===== config.mk =====
export PLATFORM = asap7
export DESIGN_NAME = imm_encoder_flat
export DESIGN_NICKNAME = d
export VERILOG_FILES = /design/src/rtl/imm_encoder_pkg.sv /design/src/rtl/imm_encoder_if.sv /design/src/rtl/imm_pack.sv /design/src/rtl/imm_encoder.sv /design/src/flat_wrapper.sv
export SDC_FILE = /design/constraint.sdc
export NUM_CORES = 1
export LEC_CHECK = 0
export ABC_AREA = 1
export BUFFER_PORTS_ARGS = -buffer_cell BUFx4_ASAP7_75t_R
export CAP_MARGIN = 0
export CORE_MARGIN = 2.5
export CORE_UTILIZATION = 50
export CORNER = TC
export DETAILED_ROUTE_END_ITERATION = 10
export PLACE_DENSITY = 0.73
export SLEW_MARGIN = 30
export SYNTH_ARGS = -nofsm -noshare
export SYNTH_HDL_FRONTEND = slang
export SYNTH_HIERARCHICAL = 1
export SYNTH_MINIMUM_KEEP_SIZE = 0
export SYNTH_SLANG_ARGS = --single-unit

===== constraint.sdc =====
# times in ps, capacitances in fF
create_clock -name clk -period 269 [get_ports clk]
set_clock_uncertainty 5 [all_clocks]
set_input_delay 53.8 -clock clk [delete_from_list [all_inputs] [get_ports clk]]
set_output_delay 53.8 -clock clk [all_outputs]
set_load 0.5 [all_outputs]

===== src/rtl/imm_encoder_pkg.sv =====
// imm_encoder_pkg: format codes, instruction width, range limits and stage types
// shared by the immediate encoder slice.
`default_nettype none

package imm_encoder_pkg;

   localparam int INSTR_WIDTH = 32;

   typedef enum logic [2:0] {
      IMM_I = 3'b000,
      IMM_S = 3'b001,
      IMM_B = 3'b010,
      IMM_J = 3'b011,
      IMM_U = 3'b100
   } imm_src_e;

   localparam logic signed [31:0] I_MIN = -32'sd2048;
   localparam logic signed [31:0] I_MAX =  32'sd2047;
   localparam logic signed [31:0] B_MIN = -32'sd4096;
   localparam logic signed [31:0] B_MAX =  32'sd4094;
   localparam logic signed [31:0] J_MIN = -32'sd1048576;
   localparam logic signed [31:0] J_MAX =  32'sd1048574;

   typedef struct packed {
      logic [31:0]            imm;
      logic [2:0]             src;
      logic [INSTR_WIDTH-1:0] base;
   } s1_t;

   function automatic logic out_of_range(input logic signed [31:0] v,
                                         input logic signed [31:0] lo,
                                         input logic signed [31:0] hi);
      return (v < lo) || (v > hi);
   endfunction

endpackage

`default_nettype wire


===== src/rtl/imm_encoder_if.sv =====
// imm_encoder_if: input/output beat handshake bundle; master is the loader side,
// slave is the encoder.
`default_nettype none

interface imm_encoder_if;
   import imm_encoder_pkg::*;

   logic                   in_valid;
   logic                   in_ready;
   logic [2:0]             in_imm_src;
   logic [31:0]            in_imm;
   logic [INSTR_WIDTH-1:0] in_base;
   logic                   out_valid;
   logic                   out_ready;
   logic [INSTR_WIDTH-1:0] out_instr;
   logic                   out_err;
   logic [31:0]            out_addr;

   modport master (
      output in_valid, in_imm_src, in_imm, in_base, out_ready,
      input  in_ready, out_valid, out_instr, out_err, out_addr
   );

   modport slave (
      input  in_valid, in_imm_src, in_imm, in_base, out_ready,
      output in_ready, out_valid, out_instr, out_err, out_addr
   );

endinterface

`default_nettype wire


===== src/rtl/imm_pack.sv =====
// imm_pack: scatters an immediate into the RV32I field layout of the selected
// format and flags values that the format cannot represent.
`default_nettype none

module imm_pack
   import imm_encoder_pkg::*;
(
   input  logic signed [31:0]      imm_i,
   input  logic [2:0]              src_i,
   input  logic [INSTR_WIDTH-1:0]  base_i,
   output logic [INSTR_WIDTH-1:0]  instr_o,
   output logic                    err_o
);

   always_comb begin
      instr_o = base_i;
      err_o   = 1'b0;
      case (src_i)
         IMM_I: begin
            instr_o[31:20] = imm_i[11:0];
            err_o          = out_of_range(imm_i, I_MIN, I_MAX);
         end
         IMM_S: begin
            instr_o[31:25] = imm_i[11:5];
            instr_o[11:7]  = imm_i[4:0];
            err_o          = out_of_range(imm_i, I_MIN, I_MAX);
         end
         IMM_B: begin
            instr_o[31]    = imm_i[12];
            instr_o[30:25] = imm_i[10:5];
            instr_o[11:8]  = imm_i[4:1];
            instr_o[7]     = imm_i[11];
            err_o          = out_of_range(imm_i, B_MIN, B_MAX) || imm_i[0];
         end
         IMM_J: begin
            instr_o[31]    = imm_i[20];
            instr_o[30:21] = imm_i[10:1];
            instr_o[20]    = imm_i[11];
            instr_o[19:12] = imm_i[19:12];
            err_o          = out_of_range(imm_i, J_MIN, J_MAX) || imm_i[0];
         end
         IMM_U: begin
            instr_o[31:12] = imm_i[31:12];
            err_o          = (imm_i[11:0] != 12'd0);
         end
         // Unknown format: word passes through untouched but is marked bad.
         default: err_o = 1'b1;
      endcase
   end

endmodule

`default_nettype wire


===== src/rtl/imm_encoder.sv =====
// imm_encoder: two-stage valid/ready immediate encoder with a running word
// address and a saturating count of erroneous beats delivered.
`default_nettype none

module imm_encoder
   import imm_encoder_pkg::*;
#(
   parameter int          ERR_CNT_W = 8,
   parameter logic [31:0] ADDR_RST  = 32'h0000_0000
) (
   input  logic                 clk,
   input  logic                 rstn,
   input  logic                 flush,
   imm_encoder_if.slave         bus,
   output logic [ERR_CNT_W-1:0] err_count
);

   logic                   s1_v_q, s1_v_d;
   s1_t                    s1_q, s1_d;
   logic                   s2_v_q, s2_v_d;
   logic [INSTR_WIDTH-1:0] s2_instr_q, s2_instr_d;
   logic                   s2_err_q, s2_err_d;
   logic [31:0]            addr_q, addr_d;
   logic [ERR_CNT_W-1:0]   err_cnt_q, err_cnt_d;

   logic [INSTR_WIDTH-1:0] pack_instr;
   logic                   pack_err;
   logic                   s2_adv, s1_adv, out_fire;

   imm_pack u_pack (
      .imm_i   (s1_q.imm),
      .src_i   (s1_q.src),
      .base_i  (s1_q.base),
      .instr_o (pack_instr),
      .err_o   (pack_err)
   );

   // A stage may load when the stage after it is empty or draining this cycle.
   assign s2_adv   = !s2_v_q || bus.out_ready;
   assign s1_adv   = !s1_v_q || s2_adv;
   assign out_fire = s2_v_q && bus.out_ready;

   always_comb begin
      s1_v_d     = s1_v_q;
      s1_d       = s1_q;
      s2_v_d     = s2_v_q;
      s2_instr_d = s2_instr_q;
      s2_err_d   = s2_err_q;
      addr_d     = addr_q;
      err_cnt_d  = err_cnt_q;

      if (s2_adv) begin
         s2_v_d = s1_v_q;
         if (s1_v_q) begin
            s2_instr_d = pack_instr;
            s2_err_d   = pack_err;
         end
      end
      if (s1_adv) begin
         s1_v_d = bus.in_valid;
         if (bus.in_valid) begin
            s1_d = '{imm: bus.in_imm, src: bus.in_imm_src, base: bus.in_base};
         end
      end
      if (out_fire) begin
         addr_d = addr_q + 32'd4;
         if (s2_err_q && !(&err_cnt_q)) begin
            err_cnt_d = err_cnt_q + 1'b1;
         end
      end
      // Flush drops every beat in flight, including any handshake this cycle.
      if (flush) begin
         s1_v_d    = 1'b0;
         s2_v_d    = 1'b0;
         addr_d    = addr_q;
         err_cnt_d = err_cnt_q;
      end
   end

   always_ff @(posedge clk) begin
      if (!rstn) begin
         s1_v_q     <= 1'b0;
         s1_q       <= '0;
         s2_v_q     <= 1'b0;
         s2_instr_q <= '0;
         s2_err_q   <= 1'b0;
         addr_q     <= ADDR_RST;
         err_cnt_q  <= '0;
      end else begin
         s1_v_q     <= s1_v_d;
         s1_q       <= s1_d;
         s2_v_q     <= s2_v_d;
         s2_instr_q <= s2_instr_d;
         s2_err_q   <= s2_err_d;
         addr_q     <= addr_d;
         err_cnt_q  <= err_cnt_d;
      end
   end

   assign bus.in_ready  = s1_adv;
   assign bus.out_valid = s2_v_q;
   assign bus.out_instr = s2_instr_q;
   assign bus.out_err   = s2_err_q;
   assign bus.out_addr  = addr_q;
   assign err_count     = err_cnt_q;

endmodule

`default_nettype wire


===== src/flat_wrapper.sv =====
// flat-port wrapper written by rule: the top's interface ports become plain ports
module imm_encoder_flat import imm_encoder_pkg::*;
#(
   parameter int          ERR_CNT_W = 8,
   parameter logic [31:0] ADDR_RST  = 32'h0000_0000
)
  (clk, rstn, flush, err_count, bus_in_valid, bus_in_imm_src, bus_in_imm, bus_in_base, bus_out_ready, bus_in_ready, bus_out_valid, bus_out_instr, bus_out_err, bus_out_addr);
  imm_encoder_if bus_i ();
  input  logic clk;
  input  logic rstn;
  input  logic flush;
  output logic [ERR_CNT_W-1:0] err_count;
  input wire logic [$bits(bus_i.in_valid)-1:0] bus_in_valid;
  input wire logic [$bits(bus_i.in_imm_src)-1:0] bus_in_imm_src;
  input wire logic [$bits(bus_i.in_imm)-1:0] bus_in_imm;
  input wire logic [$bits(bus_i.in_base)-1:0] bus_in_base;
  input wire logic [$bits(bus_i.out_ready)-1:0] bus_out_ready;
  output wire logic [$bits(bus_i.in_ready)-1:0] bus_in_ready;
  output wire logic [$bits(bus_i.out_valid)-1:0] bus_out_valid;
  output wire logic [$bits(bus_i.out_instr)-1:0] bus_out_instr;
  output wire logic [$bits(bus_i.out_err)-1:0] bus_out_err;
  output wire logic [$bits(bus_i.out_addr)-1:0] bus_out_addr;
  assign bus_i.in_valid = bus_in_valid;
  assign bus_i.in_imm_src = bus_in_imm_src;
  assign bus_i.in_imm = bus_in_imm;
  assign bus_i.in_base = bus_in_base;
  assign bus_i.out_ready = bus_out_ready;
  assign bus_in_ready = bus_i.in_ready;
  assign bus_out_valid = bus_i.out_valid;
  assign bus_out_instr = bus_i.out_instr;
  assign bus_out_err = bus_i.out_err;
  assign bus_out_addr = bus_i.out_addr;
  imm_encoder #(.ERR_CNT_W(ERR_CNT_W), .ADDR_RST(ADDR_RST)) u_core (.clk(clk), .rstn(rstn), .flush(flush), .bus(bus_i), .err_count(err_count));
endmodule

Yosys cells after proc, flatten, opt, wreduce, memory -nomap -nowiden:

Index checks and enable logic that the tools add are counted.

* $add $sub $neg: 2
* multiply operators: 0
* divide/modulo/power cells: 0
* order comparisons: 6
* eq/ne operators: 4
* shift operators: 0
* mux-type cells: 5
* bitwise logic cells: 2
* reductions and logical operators: 22

Operator list (number)
* $add 32x3->32 const B: 1
* $gt 32x12->1 const B: 1
* $gt 32x13->1 const B: 1
* $gt 32x21->1 const B: 1
* $lt 32x12->1 const B: 1
* $lt 32x13->1 const B: 1
* $lt 32x21->1 const B: 1
* $pmux 7 s4: 1
* $pmux 5 s3: 1
* $reduce_bool 12->1: 1
* $pmux 5 s2: 1
* $add 8x1->8 const B: 1
* $mux 8: 1
* $reduce_and 8->1: 1
* $logic_or 1x1->1: 7
* $eq 3x2->1 const B: 2
* $reduce_and 2->1: 3
* $reduce_or 2->1: 3
* $pmux 1 s4: 1
* $eq 3x1->1 const B: 1
* $eq 3x3->1 const B: 1
* $logic_not 1->1: 3
* $logic_not 3->1: 1
* $reduce_and 3->1: 1
* other kinds (2): 4

* register bits: 142
* latch bits: 0
* memory bits (writable): 0
* ROM bits: 0
* input port bits: 72
* logic and storage cells: 50
* memories kept: 0

Depth between registers and ports, before layout:

Gate-level depths: netlist (run 1).

* depth after elaboration: 4
* mapped depth: 10

Modules after synthesis:

The synthesis (run 1) kept the hierarchy.

Modules (own cells, without submodules)
* imm_encoder: instances 1, cells each 793, area each 98.619 um^2, seq. area each 40.824 um^2
* imm_pack: instances 1, cells each 138, area each 12.772 um^2, seq. area each 0.000 um^2

Worst setup path before layout (run 1):

No wires, ideal clock.

* path kind: register to register
* start point: register u_core/s1_q[33] (netlist name)
* end point: register u_core.s2_instr_q[16] (netlist: u_core/bus.out_instr[16])
* arrival: 254.3 ps
* data required time: 257.2 ps
* setup slack: 2.9 ps
* stages on the path, launching flop included: 10
* period minus slack after synthesis: 266.1 ps
* cell sequence: DFFHQNx1 INVx1 NOR2x2 NAND2x2 INVx2 NOR2x2 BUFx6f NOR2x1 AO21x2 OA211x2

* longest elaborated chain between the ends: 3
* elaborated cells between the ends (all ways): 4

Ends and longest elaborated chain
* start, declared: RTL line imm_encoder.sv:19 `s1_t s1_q, s1_d;`
* start signal, assigned: RTL line imm_encoder.sv:83 `s1_q <= '0;`
* start signal, assigned: RTL line imm_encoder.sv:91 `s1_q <= s1_d;`
* $eq 3x3->1 or $eq 3x2->1 (tied branches): RTL line imm_pack.sv:18 `case (src_i)`
* $reduce_or 2->1 (no line) *
* $mux 8 *: RTL line imm_pack.sv:18
* named net u_core.pack_instr[16]: RTL line imm_encoder.sv:26 `logic [INSTR_WIDTH-1:0] pack_instr;`
* end signal, assigned: RTL line imm_encoder.sv:93 `s2_instr_q <= s2_instr_d;`
* end, declared: RTL line imm_encoder.sv:21 `logic [INSTR_WIDTH-1:0] s2_instr_q, s2_instr_d;`

The timed path passes the listed nets; every way through them passes the cells marked *.
A chain may end at the register's enable or synchronous reset.

Worst setup path in the final report (run 1):

* start point: register u_core.s2_v_q (netlist: u_core/bus.out_valid)
* end point: output port bus_in_ready

* longest elaborated chain between the ends: 3

Ends and longest elaborated chain
* start, declared: RTL line imm_encoder.sv:20 `logic s2_v_q, s2_v_d;`
* start signal, assigned: RTL line imm_encoder.sv:92 `s2_v_q <= s2_v_d;`
* $logic_not 1->1: RTL line imm_encoder.sv:39 `assign s2_adv = !s2_v_q || bus.out_ready;`
* $logic_or 1x1->1: RTL line imm_encoder.sv:39
* $logic_or 1x1->1: RTL line imm_encoder.sv:40 `assign s1_adv = !s1_v_q || s2_adv;`
* end, declared: RTL line flat_wrapper.sv:18 `output wire logic [$bits(bus_i.in_ready)-1:0] bus_in_ready;`

Every way passes these cells.

==> results of run 1 <==
[layer usage]
layer,vias to the layer above,share of wire [%],track usage [%]
M6,0,0,0
M7,-,0,0
M4,99,9.6,3.60
M1,3459,-,-
M2,4333,37,15.6
M3,352,47,14.2
M5,0,5.5,3.58
[sequential cells by signal, summed over array words and instances (netlist names)]
name,flops
u_core/bus.out_instr,32
u_core/bus.out_addr,30
u_core/s1_q,67
u_core/bus.out_err,1
u_core/s1_v_q,1
u_core/bus.out_valid,1
u_core/err_count,8
[timing repair]
item	4_1_cts	5_1_grt
hold buffers	4	58
gates cloned	0	1
setup buffers	12	19
gates resized for setup	9	16
pin swaps	3	4
hold endpoints to repair	4	58
setup endpoints to repair	16	79
[path summary, 6_finish.rpt]
| check | endpoint | slack [ps] |
|---|---|---|
| worst min-delay path | u_core/s1_q[32]$_SDFFE_PN0P_ | 5 |
| worst min register to register | u_core/bus.out_addr[11]$_SDFFE_PN0P_ | 67 |
| worst max register to register | u_core/s1_q[52]$_SDFFE_PN0P_ | 5 |
| worst max-delay path | bus_in_ready | 0.6 |
[power breakdown]
group / leakage, nW / switching, W / total [W] / internal (W)
clock: 8.45 / 0.000294 / 0.000674 / 0.000380
combinational: 101 / 0.0000958 / 0.000217 / 0.000121
sequential: 31.4 / 0.0000207 / 0.000669 / 0.000648
[kinds of logic after synthesis]
logic type,synth area share (%)
and+or+nand+nor,29.3
buffers and inverters,11.5
AOI/OAI and AO/OA,21.5
DFF,36.6
xor gates and xnor gates,1.01
other,0.0393
[worst max-delay path, cell delays in order (launching register included)]
cell and delay (ps):
DFFHQNx1 57, NOR2x1 18, AND2x2 26, INVx3 9, BUFx6f 15
[stage by stage]
| step | std cells | util [%] | area, um2 |
|---|---|---|---|
| floorplan | 932 | - | 111 |
| global placement | 1179 | 60.1 | 130 |
| detailed placement | 1179 | 60.1 | 130 |
| CTS | 1227 | 64.1 | 139 |
| global route | 1303 | 67.0 | 145 |
| finish | 1303 | 67.0 | 145 |
[cells in the final DEF (no fill, tap or decap), drive strengths merged, types with 5 or more instances in the layout]
cell type and count:
AND2 24, AND3 14, AO21 34, AO22 9, AOI21 29, BUF 307, CKINVDC 7, DFFHQN 140
INV 185, NAND2 175, NAND3 13, NOR2 84, NOR3 14, OA21 9, OA211 103, OAI21 20
OR3 5, XOR2 6
[area by class of cell]
class	instances	area [um2]	share of cell area, %
repair buffers	287	27.4	18.9
clock buffers	20	4.45	3.07
clock inverters	12	2.80	1.93
inverters	180	8.31	5.73
tie cells	2	0.0875	0.0603
well taps	108	3.15	2.17
multi-input cells	554	58.0	40.0
flip-flops and latches	140	40.9	28.2
==> reports/metrics.csv, run 1 <==
metric;value;unit
hold depth;2;
dpl ws;-2.10;ps
CTS tree;built;
Final Worst Setup Slack;0.647;ps
P&R area growth vs syn;30.2;%
most frequent cell after synthesis;INVx1;
Total Routed Length;2.52;mm
Final Critical Period;268;ps
critical path type;reg -> out;
pwr/cell area;10800;mW/mm2
vias;8243;
clk slew on worst S/H paths;17;ps
fin crit share;99.8;%
die area;397;um2
Synth top area share;36.6;%
Final Hold Fails;0;
HP Start;bus_in_imm_src[0];
Critical Path Source;u_core/bus.out_valid$_SDFFE_PP0P_;
Gate Count Post-Synth;931;
worst min path class;in -> reg;
Antenna Violating Nets Remaining;0;
routed length on M2;942;um
Rel. slew slack;43.0;%
Post-Synthesis Cell Area;111;um2
syn avg cell area;0.120;um2
gpl congestion;0.558;
Core Region;217;um2
Die Height;19.9;um
Post-synth top flop;DFFHQNx1;
die width;19.9;um
DR iter-0 viols;151;
row count;54;
Final #Nets;1254;
vias in the first global route;7588;
H-tree level count;4;
slew at the pin closest to its max-slew limit;182;ps
count of cell types in the netlist;37;
Leakage;141;nW
largest net degree at the start of global routing;120;
Max FO, Critical Path;2;
Clock Latency Late Sink;85;ps
Inserted Diodes;0;
post-synth top area cell;DFFHQNx1;
Final setup viols;0;
Total Neg Setup Slack;0;ps
R2R depth;9;
post-synthesis sequential area ratio;36.6;%
Max Cap Violations;0;
ranking of synthesized cells by area;DFFHQNx1, NAND2x1, OA211x2;
total global-route track usage;7.53;%
drt pass-1 iters;4;
Startpoint Class;flop;
RSZ-0062 raised after global routing;true;
synth warn;34;
global-route wire length before repair;3.80;mm
clk root buf;BUFx4;
DP HPWL;1.90;mm
flops & latches, synth;140;
Vias/cell;6.33;
required time worst endpoint;210;ps
global route overflow;0;
IO Count;147;
Slew Viols, Final;0;
Critical Path AT;210;ps
fill cell count;1126;
clock buffer depth;2;
fraction of layout instances using a drive strength above 1;43.0;%
DR WL M3;1.20;mm
Max rail drop VDD;0.00523;V
crit end category;output port;
ys async rst share;0;%
outcome;complete, no violations;
PortBufs;144;
Pwr Total;0.00156;W
routed len/inst;1.94;um
Clock Sink Count;140;
Hold WS;5.21;ps
commonest cells in the netlist;INVx1, NAND2x1, DFFHQNx1, OA211x2, NOR2x1;
wire length on M4;243;um
Num CTS Buffers;17;
post-route DRC violation count;0;
fmax;3.73;GHz
Initial Util;51.4;%
R2R Path Start;u_core/bus.out_valid$_SDFFE_PP0P_;
Note: power is estimated with default switching activity, not from simulation.
==> inputs of run 2 (changes only) <==
--- a/config.mk
+++ b/config.mk
@@ -6,13 +6,14 @@
 export NUM_CORES = 1
 export LEC_CHECK = 0
 export ABC_AREA = 1
-export BUFFER_PORTS_ARGS = -buffer_cell BUFx4_ASAP7_75t_R
 export CAP_MARGIN = 0
 export CORE_MARGIN = 2.5
 export CORE_UTILIZATION = 50
 export CORNER = TC
 export DETAILED_ROUTE_END_ITERATION = 10
-export PLACE_DENSITY = 0.73
+export DONT_BUFFER_PORTS = 1
+export PLACE_DENSITY = 0.67
+export REMOVE_ABC_BUFFERS = 1
 export SLEW_MARGIN = 30
 export SYNTH_ARGS = -nofsm -noshare
 export SYNTH_HDL_FRONTEND = slang
==> constraint.sdc (replaced) <==
# times in ps, capacitances in fF
create_clock -name clk -period 269 [get_ports clk]
set_clock_uncertainty 5 [all_clocks]
set_input_delay 13.45 -clock clk [delete_from_list [all_inputs] [get_ports clk]]
set_output_delay 13.45 -clock clk [all_outputs]
set_load 0.5 [all_outputs]
==> run 2 against run 1 <==
  * The flow now finishes with violations (negative hold slack)
  * Routed wire length grew 2.8%
  * Die area is the same
  * First-iteration DRC count grew 53%
  * Total power grew 2.3%
  * Core utilization shrank 2.8 points
  * Final area shrank 4.2%
  * Worst hold slack lost 55 ps
  * Register-to-register slack lost 3 ps
  * Non-clock buffer count shrank 6
  * Final cell count shrank 0.54%
  * Critical endpoint is now u_core/s1_q[15]$_SDFFE_PN0P_
==> reports/metrics.csv, run 2 (same netlist as run 1, synthesis figures left out) <==
metric;value;unit
fin crit share;99.3;%
Final Hold Fails;107;
Top reg by flops;u_core/s1_q;
Leakage;122;nW
Clock Latency Late Sink;86;ps
Rel. slew slack;63.0;%
largest net degree at the start of global routing;121;
Max Cap Violations;0;
Initial Util;51.4;%
Die Height;19.9;um
Critical Path AT;339;ps
IO Count;147;
total global-route track usage;7.79;%
crit-path cells;NOR2x1, AND2x2, INVx3, NAND2x2, BUFx3, BUFx6f, NAND2x1, OA211x2;
critical path type;reg -> reg;
Inserted Diodes;0;
global route overflow;0;
pwr/cell area;11500;mW/mm2
fraction of layout instances using a drive strength above 1;41.9;%
Max FO, Critical Path;18;
clk slew on worst S/H paths;20;ps
outcome;finished, violations left;
DP HPWL;1.79;mm
Antenna Violating Nets Remaining;0;
worst min path class;in -> reg;
Clock Sink Count;140;
Final Worst Setup Slack;2.00;ps
Final Critical Period;267;ps
Core Region;217;um2
Combinational Power Share;13.2;%
switching pwr;0.000413;W
H-tree level count;4;
vias in the first global route;7792;
Pint;0.00118;W
HP Start;rstn;
Max rail drop VDD;0.00562;V
drt pass-1 iters;4;
FF-to-FF End;u_core/s1_q[15]$_SDFFE_PN0P_;
sw frac;25.9;%
Total Routed Length;2.59;mm
Worst path max stage delay;57;ps
row count;54;
Reg power frac;41.9;%
die width;19.9;um
Final #Nets;1247;
R2R Setup Slk;2;ps
crit end category;flop;
Slew Viols, Final;0;
slowest CP cell;DFFHQNx1;
end-of-flow core utilization;64.2;%
Final setup viols;0;
clock group share of total power;44.9;%
Num CTS Buffers;17;
Vias/cell;6.48;
R2R depth;8;
CTS tree;built;
dpl ws;1.19;ps
R2R Path Start;u_core/bus.out_valid$_SDFFE_PP0P_;
P&R area growth vs syn;24.8;%
Worst Hold End;u_core/s1_q[30]$_SDFFE_PN0P_;
PortBufs;0;
violated checks;negative hold slack;
Finished Layout Cells;1296;
RSZ-0062 raised after global routing;true;
die area;397;um2
clk root buf;BUFx4;
commonest cells after routing, fill and taps aside;BUFx2, NAND2x1, INVx1, DFFHQNx1, OA211x2;
Startpoint Class;flop;
gpl congestion;0.556;
post-route DRC violation count;0;
hold depth;1;
Hold WS;-50.1;ps
Pwr Total;0.00160;W
commonest non-fill, non-tap cell in the layout;BUFx2;
clock buffer depth;2;
slew at the pin closest to its max-slew limit;118;ps
vias;8393;
Placed Instances;1026;
DR iter-0 viols;231;
required time worst endpoint;341;ps
routed len/inst;2.00;um
global-route wire length before repair;3.94;mm
fmax;3.75;GHz
Largest register FFs;67;
## run 2: worst max path at each step
stage,start,endpoint,slack [ps]
after floorplan,u_core/bus.out_valid$_SDFFE_PP0P_,u_core/s1_q[0]$_SDFFE_PN0P_,-149
after global placement,u_core/s1_q[34]$_SDFFE_PN0P_,u_core/bus.out_instr[24]$_SDFFE_PN0P_,4
after detailed placement,u_core/s1_q[34]$_SDFFE_PN0P_,u_core/bus.out_instr[21]$_SDFFE_PN0P_,1
after CTS,u_core/bus.out_valid$_SDFFE_PP0P_,u_core/s1_q[64]$_SDFFE_PN0P_,-1
after global routing,u_core/bus.out_valid$_SDFFE_PP0P_,u_core/bus.out_addr[30]$_SDFFE_PN0P_,-7
final,u_core/bus.out_valid$_SDFFE_PP0P_,u_core/s1_q[15]$_SDFFE_PN0P_,2
## run 2: final cells by class
class,instances,area (um2)
clock buffer,22,4.96
tie,2,0.0875
timing repair buffer,281,22.1
fill,1076,77.5
tap,108,3.15
inverter,180,8.16
clock inverter,10,1.90
sequential,140,40.8
multi-input combinational,553,57.8
## run 2: what timing repair did
action | in CTS | in global routing
gates resized for setup | 2 | 6
pin swaps | 0 | 3
hold buffers | 212 | 21
endpoints found under the hold margin | 134 | 118
setup buffers | 0 | 5
endpoints found under the setup margin | 7 | 62
## run 2: power groups by stage
stage	Clock (W)	Combinational, W	Sequential [W]
detailed placement	0	0.000150	0.000689
floorplan	0	0.000133	0.000686
global placement	0	0.000149	0.000689
CTS	0.000724	0.000201	0.000669
finish	0.000717	0.000210	0.000669
global route	0.000744	0.000221	0.000669
## run 2: worst max-delay path, delay by kind of cell (launching register included)
kind                   cells  cell delay (ps)
AND/OR/NAND/NOR            4               89
buffers and inverters      3               67
flip-flops                 1               57
AO/OA/AOI/OAI              1               37
## run 2: metrics by stage
step	area (um2)	setup TNS [ps]
after floorplan	107	-13767
after global placement	115	0
after detailed placement	115	0
after CTS	137	-1.24
after global routing	139	-20.9
final	139	0
## run 2: routing by layer
metal | global-route usage (%) | vias up | wire, um
M4 | 4.07 | 100 | 276
M6 | 0 | 0 | 0
M5 | 2.10 | 0 | 103
M2 | 15.4 | 4424 | 922
M3 | 16.3 | 425 | 1290
M7 | 0 | - | 0
M1 | - | 3444 | -
==> inputs of run 3 (changes only) <==
--- a/config.mk
+++ b/config.mk
@@ -7,12 +7,14 @@
 export LEC_CHECK = 0
 export ABC_AREA = 1
 export CAP_MARGIN = 0
+export CELL_PAD_IN_SITES_DETAIL_PLACEMENT = 1
+export CELL_PAD_IN_SITES_GLOBAL_PLACEMENT = 2
 export CORE_MARGIN = 2.5
-export CORE_UTILIZATION = 50
+export CORE_UTILIZATION = 36
 export CORNER = TC
 export DETAILED_ROUTE_END_ITERATION = 10
 export DONT_BUFFER_PORTS = 1
-export PLACE_DENSITY = 0.67
+export PLACE_DENSITY = 0.75
 export REMOVE_ABC_BUFFERS = 1
 export SLEW_MARGIN = 30
 export SYNTH_ARGS = -nofsm -noshare
==> run 3 against run 2 <==
  * The flow now finishes without violations
  * First-iteration DRC count down 37%
  * Routed wire length up 28%
  * Final area up 4.1%
  * Non-clock buffer count up 93
  * Final cell count up 8.8%
  * Core utilization down 16 points
  * Critical endpoint is now u_core/bus.out_instr[4]$_SDFFE_PN0P_
  * Largest power group is now sequential cells
==> reports/metrics.csv, run 3 (same netlist as run 1, synthesis figures left out) <==
metric;value;unit
outcome;complete, no violations;
R2R depth;7;
clk slew on worst S/H paths;16;ps
fmax;3.76;GHz
total global-route track usage;7.18;%
DR iter-0 viols;146;
Max Cap Violations;0;
slew at the pin closest to its max-slew limit;189;ps
vias;8943;
Final #Nets;1341;
global-route wire length before repair;4.60;mm
routed len/inst;2.36;um
H-tree level count;4;
Clock Latency Late Sink;87;ps
commonest cells after routing, fill and taps aside;BUFx2, NAND2x1, INVx1, DFFHQNx1, OA211x2;
slowest CP cell;DFFHQNx1;
Clock Sink Count;140;
Initial Util;36.7;%
fraction of layout instances using a drive strength above 1;46.3;%
global route overflow;0;
crit-path most repeated cell;BUFx3;
pwr/cell area;10800;mW/mm2
Total Routed Length;3.33;mm
CTS tree;built;
clock buffer depth;2;
largest net degree at the start of global routing;120;
fill cell count;2175;
PortBufs;0;
required time worst endpoint;336;ps
Max rail drop VDD;0.00421;V
hold depth;5;
die area;510;um2
Final Critical Period;266;ps
vias in the first global route;8277;
Final Instance Area;145;um2
FF-to-FF End;u_core/bus.out_instr[4]$_SDFFE_PN0P_;
Antenna Violating Nets Remaining;0;
Worst Hold End;u_core/s1_v_q$_SDFFE_PP0P_;
crit end category;flop;
post-route DRC violation count;0;
clk root buf;BUFx4;
Top reg by flops;u_core/s1_q;
Total Neg Setup Slack;0;ps
Final setup viols;0;
commonest non-fill, non-tap cell in the layout;BUFx2;
row count;64;
Die Height;22.6;um
Max FO, Critical Path;38;
fin crit share;98.9;%
P&R area growth vs syn;30.0;%
Slew Viols, Final;0;
drt pass-1 iters;3;
Core Region;303;um2
worst min path class;in -> reg;
HP Start;flush;
Critical Path AT;333;ps
critical path type;reg -> reg;
crit-path cells;BUFx3, INVx4, BUFx3, AO21x2, BUFx6f, NAND2x1, OA211x2;
R2R Setup Slk;3;ps
gpl congestion;0.525;
die width;22.6;um
Final Hold Fails;0;
Leakage;126;nW
DP HPWL;2.06;mm
R2R Path Start;u_core/bus.out_valid$_SDFFE_PP0P_;
IO Count;147;
Worst path max stage delay;56;ps
Post-Place Cell Area;115;um2
Startpoint Class;flop;
Inserted Diodes;0;
Largest register FFs;67;
Vias/cell;6.34;
Num CTS Buffers;17;
Rel. slew slack;40.9;%
## run 3: cell count changes in the layout (fill, tap and decap cells not counted), sizes merged
| cell | change |
|---|---|
| INV | +1 |
| CKINVDC | -3 |
| BUF | +95 |
| NOR2 | +1 |
## run 3: stage by stage
step | cells | hold slack [ps] | util (%) | setup slack, ps | power, W
2_1_floorplan | 875 | 8.91 | - | -149 | 0.000820
3_3_place_gp | 1051 | 28.0 | 37.9 | 7.33 | 0.000841
3_5_place_dp | 1051 | 28.1 | 37.9 | 2.99 | 0.000841
4_1_cts | 1300 | -44.8 | 45.0 | 3.54 | 0.00153
5_1_grt | 1410 | 1.64 | 47.7 | -3.72 | 0.00160
6_report | 1410 | 5.29 | 47.7 | 2.87 | 0.00156
## run 3: worst max-delay path by stage
stage	slack, ps	cells past startpoint	to	start
floorplan	-149	5	u_core/s1_q[0]$_SDFFE_PN0P_	u_core/bus.out_valid$_SDFFE_PP0P_
global placement	7	7	u_core/bus.out_instr[21]$_SDFFE_PN0P_	u_core/s1_q[33]$_SDFFE_PN0P_
detailed placement	3	8	u_core/err_count[3]$_SDFFE_PN0P_	u_core/err_count[0]$_SDFFE_PN0P_
CTS	4	8	u_core/s1_q[48]$_SDFFE_PN0P_	u_core/bus.out_valid$_SDFFE_PP0P_
global route	-4	10	u_core/bus.out_err$_SDFFE_PN0P_	u_core/s1_q[58]$_SDFFE_PN0P_
finish	3	7	u_core/bus.out_instr[4]$_SDFFE_PN0P_	u_core/bus.out_valid$_SDFFE_PP0P_
## run 3: layout make-up
| cell class | instances | area [um2] | share of cell area, % |
|---|---|---|---|
| Sequential cell | 140 | 40.8 | 28.2 |
| Inverter | 180 | 8.21 | 5.67 |
| Clock buffer | 24 | 4.74 | 3.27 |
| Clock inverter | 8 | 0.612 | 0.423 |
| Tap cell | 128 | 3.73 | 2.58 |
| Multi-Input combinational cell | 554 | 57.9 | 40.0 |
| Tie cell | 2 | 0.0875 | 0.0604 |
| Timing Repair Buffer | 374 | 28.7 | 19.8 |
## run 3: critical path, delay by kind of cell, from the launching register on
family                 cells  cell delay (ps)
buffers and inverters      4               76
AO/OA/AOI/OAI              2               60
flip-flops                 1               56
AND/OR/NAND/NOR            1               29
## run 3: report_power, final
group | leakage, nW | internal, W | switching, W | total [W]
clock network | 7.67 | 0.000373 | 0.000263 | 0.000636
logic | 87.4 | 0.000135 | 0.000115 | 0.000250
registers | 31.3 | 0.000649 | 0.0000222 | 0.000672
## run 3: layer usage
metal  vias to the layer above  track usage (%)  wire [um]
M1                        3633                -          -
M2                        4849             14.1       1210
M3                         368             14.6       1650
M4                          93             4.07        328
M5                           0             2.14        137
M6                           0                0          0
M7                           -                0          0
## run 3: timing repair
action / 4_1_cts / 5_1_grt
hold endpoints to repair: 133 / 64
setup buffers: 0 / 6
pin swaps: 0 / 3
hold buffers: 217 / 103
setup endpoints to repair: 5 / 35
gates cloned: 0 / 1
